[src/rtl/program_loader_if.sv]
// Program loader bus: byte load stream in, instruction-memory writes
// and CPU control out.
interface program_loader_if #(
  parameter int ADDR_W = 9
);
  logic              in_valid;
  logic [7:0]        in_data;
  logic              in_ready;
  logic              restart;
  logic              mem_we;
  logic [ADDR_W-1:0] mem_addr;
  logic [31:0]       mem_wdata;
  logic              cpu_hold;
  logic              done;
  logic              error;

  modport master (
    output in_valid,
    output in_data,
    output restart,
    input  in_ready,
    input  mem_we,
    input  mem_addr,
    input  mem_wdata,
    input  cpu_hold,
    input  done,
    input  error
  );

  modport slave (
    input  in_valid,
    input  in_data,
    input  restart,
    output in_ready,
    output mem_we,
    output mem_addr,
    output mem_wdata,
    output cpu_hold,
    output done,
    output error
  );
endinterface

[src/rtl/program_loader.sv]
// Byte-stream program loader: header count, big-endian words,
// checksum byte; holds the CPU in reset until a verified load.
module program_loader #(
  parameter int MEM_WORDS = 128,
  parameter int ADDR_W    = 9
) (
  input  logic             clk,
  input  logic             reset,
  program_loader_if.slave  bus
);

  typedef enum logic [2:0] {
    HDR_HI,
    HDR_LO,
    DATA,
    WRITE,
    CHECK,
    DONE,
    ERR
  } state_t;

  localparam logic [16:0] MAXW = 17'(MEM_WORDS);

  state_t            state;
  state_t            state_n;
  logic [15:0]       count;
  logic [15:0]       idx;
  logic [15:0]       idx_inc;
  logic [7:0]        sum;
  logic [7:0]        sum_nx;
  logic [31:0]       asmb;
  logic [1:0]        bcnt;
  logic [ADDR_W-1:0] addr_q;
  logic [31:0]       wdata_q;
  logic [15:0]       cnt_new;
  logic              xfer;
  logic              rdy;
  logic              we;
  logic              hold;
  logic              dn;
  logic              er;

  assign xfer    = bus.in_valid & rdy;
  assign cnt_new = {count[15:8], bus.in_data};
  assign idx_inc = idx + 16'd1;
  assign sum_nx  = sum + bus.in_data;

  // State register
  always_ff @(posedge clk) begin
    if (!reset) begin
      state <= HDR_HI;
    end else begin
      state <= state_n;
    end
  end

  // Next-state decode
  always_comb begin
    state_n = state;
    unique case (state)
      HDR_HI: begin
        if (xfer) state_n = HDR_LO;
      end
      HDR_LO: begin
        if (xfer) begin
          if ({1'b0, cnt_new} > MAXW)
            state_n = ERR;
          else if (cnt_new == 16'd0)
            state_n = CHECK;
          else
            state_n = DATA;
        end
      end
      DATA: begin
        if (xfer && bcnt == 2'd3)
          state_n = WRITE;
      end
      WRITE: begin
        if (idx_inc == count)
          state_n = CHECK;
        else
          state_n = DATA;
      end
      CHECK: begin
        if (xfer)
          state_n = (sum_nx == 8'd0) ? DONE : ERR;
      end
      DONE, ERR: begin
        if (bus.restart) state_n = HDR_HI;
      end
      default: state_n = HDR_HI;
    endcase
  end

  // Output decode
  always_comb begin
    rdy  = 1'b0;
    we   = 1'b0;
    hold = 1'b1;
    dn   = 1'b0;
    er   = 1'b0;
    unique case (1'b1)
      (state == HDR_HI),
      (state == HDR_LO),
      (state == DATA),
      (state == CHECK): rdy  = 1'b1;
      (state == WRITE): we   = 1'b1;
      (state == DONE): begin
        hold = 1'b0;
        dn   = 1'b1;
      end
      (state == ERR): er = 1'b1;
      default: ;
    endcase
  end

  // Header, word assembly, checksum and write-port registers
  always_ff @(posedge clk) begin
    if (!reset) begin
      count   <= '0;
      idx     <= '0;
      sum     <= '0;
      asmb    <= '0;
      bcnt    <= '0;
      addr_q  <= '0;
      wdata_q <= '0;
    end else begin
      unique case (state)
        HDR_HI: begin
          if (xfer) begin
            count[15:8] <= bus.in_data;
            sum         <= sum_nx;
          end
        end
        HDR_LO: begin
          if (xfer) begin
            count[7:0] <= bus.in_data;
            sum        <= sum_nx;
          end
        end
        DATA: begin
          if (xfer) begin
            asmb <= {asmb[23:0], bus.in_data};
            bcnt <= bcnt + 2'd1;
            sum  <= sum_nx;
            if (bcnt == 2'd3) begin
              addr_q  <= ADDR_W'({idx, 2'b00});
              wdata_q <= {asmb[23:0], bus.in_data};
            end
          end
        end
        WRITE: begin
          idx <= idx_inc;
        end
        DONE, ERR: begin
          if (bus.restart) begin
            count <= '0;
            idx   <= '0;
            sum   <= '0;
            asmb  <= '0;
            bcnt  <= '0;
          end
        end
        default: ;
      endcase
    end
  end

  assign bus.in_ready  = rdy;
  assign bus.mem_we    = we;
  assign bus.mem_addr  = addr_q;
  assign bus.mem_wdata = wdata_q;
  assign bus.cpu_hold  = hold;
  assign bus.done      = dn;
  assign bus.error     = er;

endmodule

[src/flat_wrapper.sv]
// flat-port wrapper written by rule: the top's interface ports become plain ports
module program_loader_flat 
#(
  parameter int MEM_WORDS = 128,
  parameter int ADDR_W    = 9
)
  (clk, reset, bus_in_valid, bus_in_data, bus_restart, bus_in_ready, bus_mem_we, bus_mem_addr, bus_mem_wdata, bus_cpu_hold, bus_done, bus_error);
  program_loader_if #(.ADDR_W(ADDR_W)) bus_i ();
  input  logic clk;
  input  logic reset;
  input wire logic [$bits(bus_i.in_valid)-1:0] bus_in_valid;
  input wire logic [$bits(bus_i.in_data)-1:0] bus_in_data;
  input wire logic [$bits(bus_i.restart)-1:0] bus_restart;
  output wire logic [$bits(bus_i.in_ready)-1:0] bus_in_ready;
  output wire logic [$bits(bus_i.mem_we)-1:0] bus_mem_we;
  output wire logic [$bits(bus_i.mem_addr)-1:0] bus_mem_addr;
  output wire logic [$bits(bus_i.mem_wdata)-1:0] bus_mem_wdata;
  output wire logic [$bits(bus_i.cpu_hold)-1:0] bus_cpu_hold;
  output wire logic [$bits(bus_i.done)-1:0] bus_done;
  output wire logic [$bits(bus_i.error)-1:0] bus_error;
  assign bus_i.in_valid = bus_in_valid;
  assign bus_i.in_data = bus_in_data;
  assign bus_i.restart = bus_restart;
  assign bus_in_ready = bus_i.in_ready;
  assign bus_mem_we = bus_i.mem_we;
  assign bus_mem_addr = bus_i.mem_addr;
  assign bus_mem_wdata = bus_i.mem_wdata;
  assign bus_cpu_hold = bus_i.cpu_hold;
  assign bus_done = bus_i.done;
  assign bus_error = bus_i.error;
  program_loader #(.MEM_WORDS(MEM_WORDS), .ADDR_W(ADDR_W)) u_core (.clk(clk), .reset(reset), .bus(bus_i));
endmodule
[config.mk]
export PLATFORM = ihp-sg13g2
export DESIGN_NAME = program_loader_flat
export DESIGN_NICKNAME = d
export VERILOG_FILES = /design/src/rtl/program_loader_if.sv /design/src/rtl/program_loader.sv /design/src/flat_wrapper.sv
export SDC_FILE = /design/constraint.sdc
export NUM_CORES = 1
export LEC_CHECK = 0
export ABC_AREA = 1
export CORE_MARGIN = 22
export CORE_UTILIZATION = 56
export CTS_CLUSTER_SIZE = 8
export DETAILED_ROUTE_END_ITERATION = 10
export DONT_BUFFER_PORTS = 1
export GPL_TIMING_DRIVEN = 1
export HOLD_SLACK_MARGIN = 0.1
export PLACE_DENSITY = 0.75
export SLEW_MARGIN = 20
export SYNTH_ARGS = -nofsm -noshare
export SYNTH_HDL_FRONTEND = slang
export SYNTH_SLANG_ARGS = --single-unit
[constraint.sdc]
create_clock -name clk -period 1.7 [get_ports clk]
set_input_delay 0.51 -clock clk [delete_from_list [all_inputs] [get_ports clk]]
set_output_delay 0.51 -clock clk [all_outputs]
set_load 0.01 [all_outputs]
==> qor.yml <==
finalSetupViolations: 1
cts_tree: "built"
cts.root.buffer_cell: "buf_4"
syn_to_final_growth_pct: 14.8
startpoint_type: "register"
violations: "fanout limit, setup timing"
status: "finished, violations left"
drc: 0
whs_ns: 0.266
synthesis.area_um2: 10000
first_pass_iters: 4
fp.dieH_um: 178
synthCells: 674
overflow: 0
die_area_um2: 31600
period_needed_ns: 1.71
clock_skew_ns: 0.00628
dp_hpwl_mm: 13.4
clock-sinks: 108
ys_warn_count: 1
register_area_um2: 5300
synth_top_cell_area_share: 0.528
slowest_delay_ns: 0.20
yosysTopAreaCell: "dfrbpq_1"
cp_cell_sequence: "nand2_2, nor3_2, nand4_1, buf_2, nor3_2, nand4_1, buf_2, nor3_2, xnor2_1, xor2_1, nand4_1, a21oi_1"
max_freq_mhz: 584
grt_use_total: 0.0763
cp.required_ns: 1.92
hold_buffers: 0
fin_ws_ns: -0.0116
drtIter0Drc: 248
synth_area_leaders: "dfrbpq_1, a21oi_1, nand2_1, o21ai_1, inv_1"
clk_pin_slew_worst_paths_ns: 0.04
timing.final.crit_share: 1.01
p_leak_uw: 0.425
initial_utilization: 0.567
gp_congestion: 0.506
critPathBufInv: 2
relSlewSlack: 0.849
slew_viol_final: 0
vdd_drop_max_uv: 6790
metal3_length_mm: 7.25
fp-row-count: 35
n_fill_cell: 921
grt_max_degree: 60
vias: 4642
rsz0062_at_grt: "yes"
worstPathArrival_ns: 1.93
critical_path_class: "register to register"
fin_util: 0.651
end_kind: "register"
wl_mm: 17.3
ant_nets: 0
clock_latency_ns: 0.34
core_area_um2: 17700
pin_count: 58
min_path_type: "input pin to register"
drv_cap: 0
crit_family: "simple AND/OR/NAND/NOR gates"
hold_viol_final: 0
ys_types: 25
power.density_nw_per_um2: 599
yosysMostFrequentCell: "dfrbpq_1"
dr_wl_metal4_um: 595
grt_pass1_wl_mm: 28.0
grt_pass1_vias: 4577
cts_buffer_depth: 2
layout-drive-gt1-share: 0.0474
num_antenna_cells: 0
drt-metal2-wl_mm: 9.44
antenna_found_initial: 0
portBuffers: 0
postSynthAreaPerCell_um2: 14.9
critPathMaxFanout: 3
ys_seq_area_frac: 0.528
vias_per_cell: 5.51
final_nets: 853
cts_buffers: 17
fp.dieW_um: 178
tightest_slew_ns: 0.378
multi_input_area_um2: 3840
cts_max_level: 4
crit_slowest_cell: "dfrbpq_2"
ys_ff_latch: 108
wl_per_cell_um: 20.5
drv_fanout: 1
synthFlopType: "dfrbpq_1"
ys_top_cells_by_count: "dfrbpq_1, inv_1, nand2_1"
taps: 0
layout by cell type (no fill, tap or decap), types with 5 or more instances in the layout:
cell type    n
tiehi      108
inv_1      107
dfrbpq_1   105
nand2_1     99
a21oi_1     82
buf_1       67
o21ai_1     64
nor2_1      59
a22oi_1     31
nand3_1     22
buf_8       16
xor2_1      15
xnor2_1     11
nand2b_1    10
nand4_1      7
buf_2        7
nor3_1       5
nor3_2       5
worst paths after layout:
| path | from | endpoint | slack (ns) | depth (start not counted) |
|---|---|---|---|---|
| max reg2reg | u_core.idx[0] | u_core.state[2] | -0.01 | 12 |
| min reg2reg | u_core.bcnt[1] | u_core.bcnt[1] | 0.29 | 2 |
| max | u_core.idx[0] | u_core.state[2] | -0.01 | 12 |
| min | reset | u_core.bus.mem_wdata[7] | 0.27 | 2 |
final cells by class:
class	instances	area share
clock inverter	4	0.00189
clock buffer	17	0.0341
sequential	108	0.461
inverter	103	0.0488
timing repair buffer	77	0.0516
multi-input combinational	424	0.334
tie	110	0.0694
registers in the layout, summed over array words and instances (netlist names):
name,count
u_core.count,16
u_core.asmb,24
u_core.bcnt,2
u_core.sum,8
u_core.bus.mem_wdata,32
u_core.bus.mem_addr,7
u_core.state,3
u_core.idx,16
worst register-to-register path, delay by kind of cell, from the launching register on:
| family | cells | stage delay [ns] |
|---|---|---|
| xor gates and xnor gates | 2 | 0.33 |
| DFF | 1 | 0.20 |
| buffers and inverters | 2 | 0.22 |
| AOI/OAI and AO/OA | 1 | 0.09 |
| and+or+nand+nor | 7 | 0.74 |
report_power, final:
group | switching [µW] | internal (µW)
sequential | 202 | 3920
combinational | 926 | 534
clock | 588 | 717
total | 1720 | 5170
cells by family after synthesis:
kind of cell	synth area share
other	0.00145
and+or+nand+nor	0.176
buffers and inverters	0.0892
AOI/OAI and AO/OA	0.167
xor gates and xnor gates	0.0377
DFF	0.528
per-layer routing:
metal	part of all wire	up-vias	track usage
Metal1	-	2503	-
Metal2	0.55	2031	0.203
Metal3	0.42	108	0.113
Metal4	0.034	0	0.000290
Metal5	0	-	0
metrics by stage:
stage | power [µW] | std cells | instance area (µm²) | setup WS [ns] | setup TNS, ns
2_1_floorplan | 5230 | 782 | 10800 | 0.0382 | 0
3_5_place_dp | 5590 | 815 | 11000 | -0.0737 | -0.208
4_1_cts | 6900 | 842 | 11500 | -0.0250 | -0.0353
6_report | 6890 | 843 | 11500 | -0.0116 | -0.0116
3_3_place_gp | 5530 | 815 | 11000 | -0.0240 | -0.0386
5_1_grt | 7220 | 843 | 11500 | -0.230 | -1.12
timing repair:
action,4_1_cts,5_1_grt
endpoints found under the setup margin,2,44
setup buffers,6,1
gates resized for setup,4,6
pin swaps,6,3
Power figures use the tool's default switching activity.
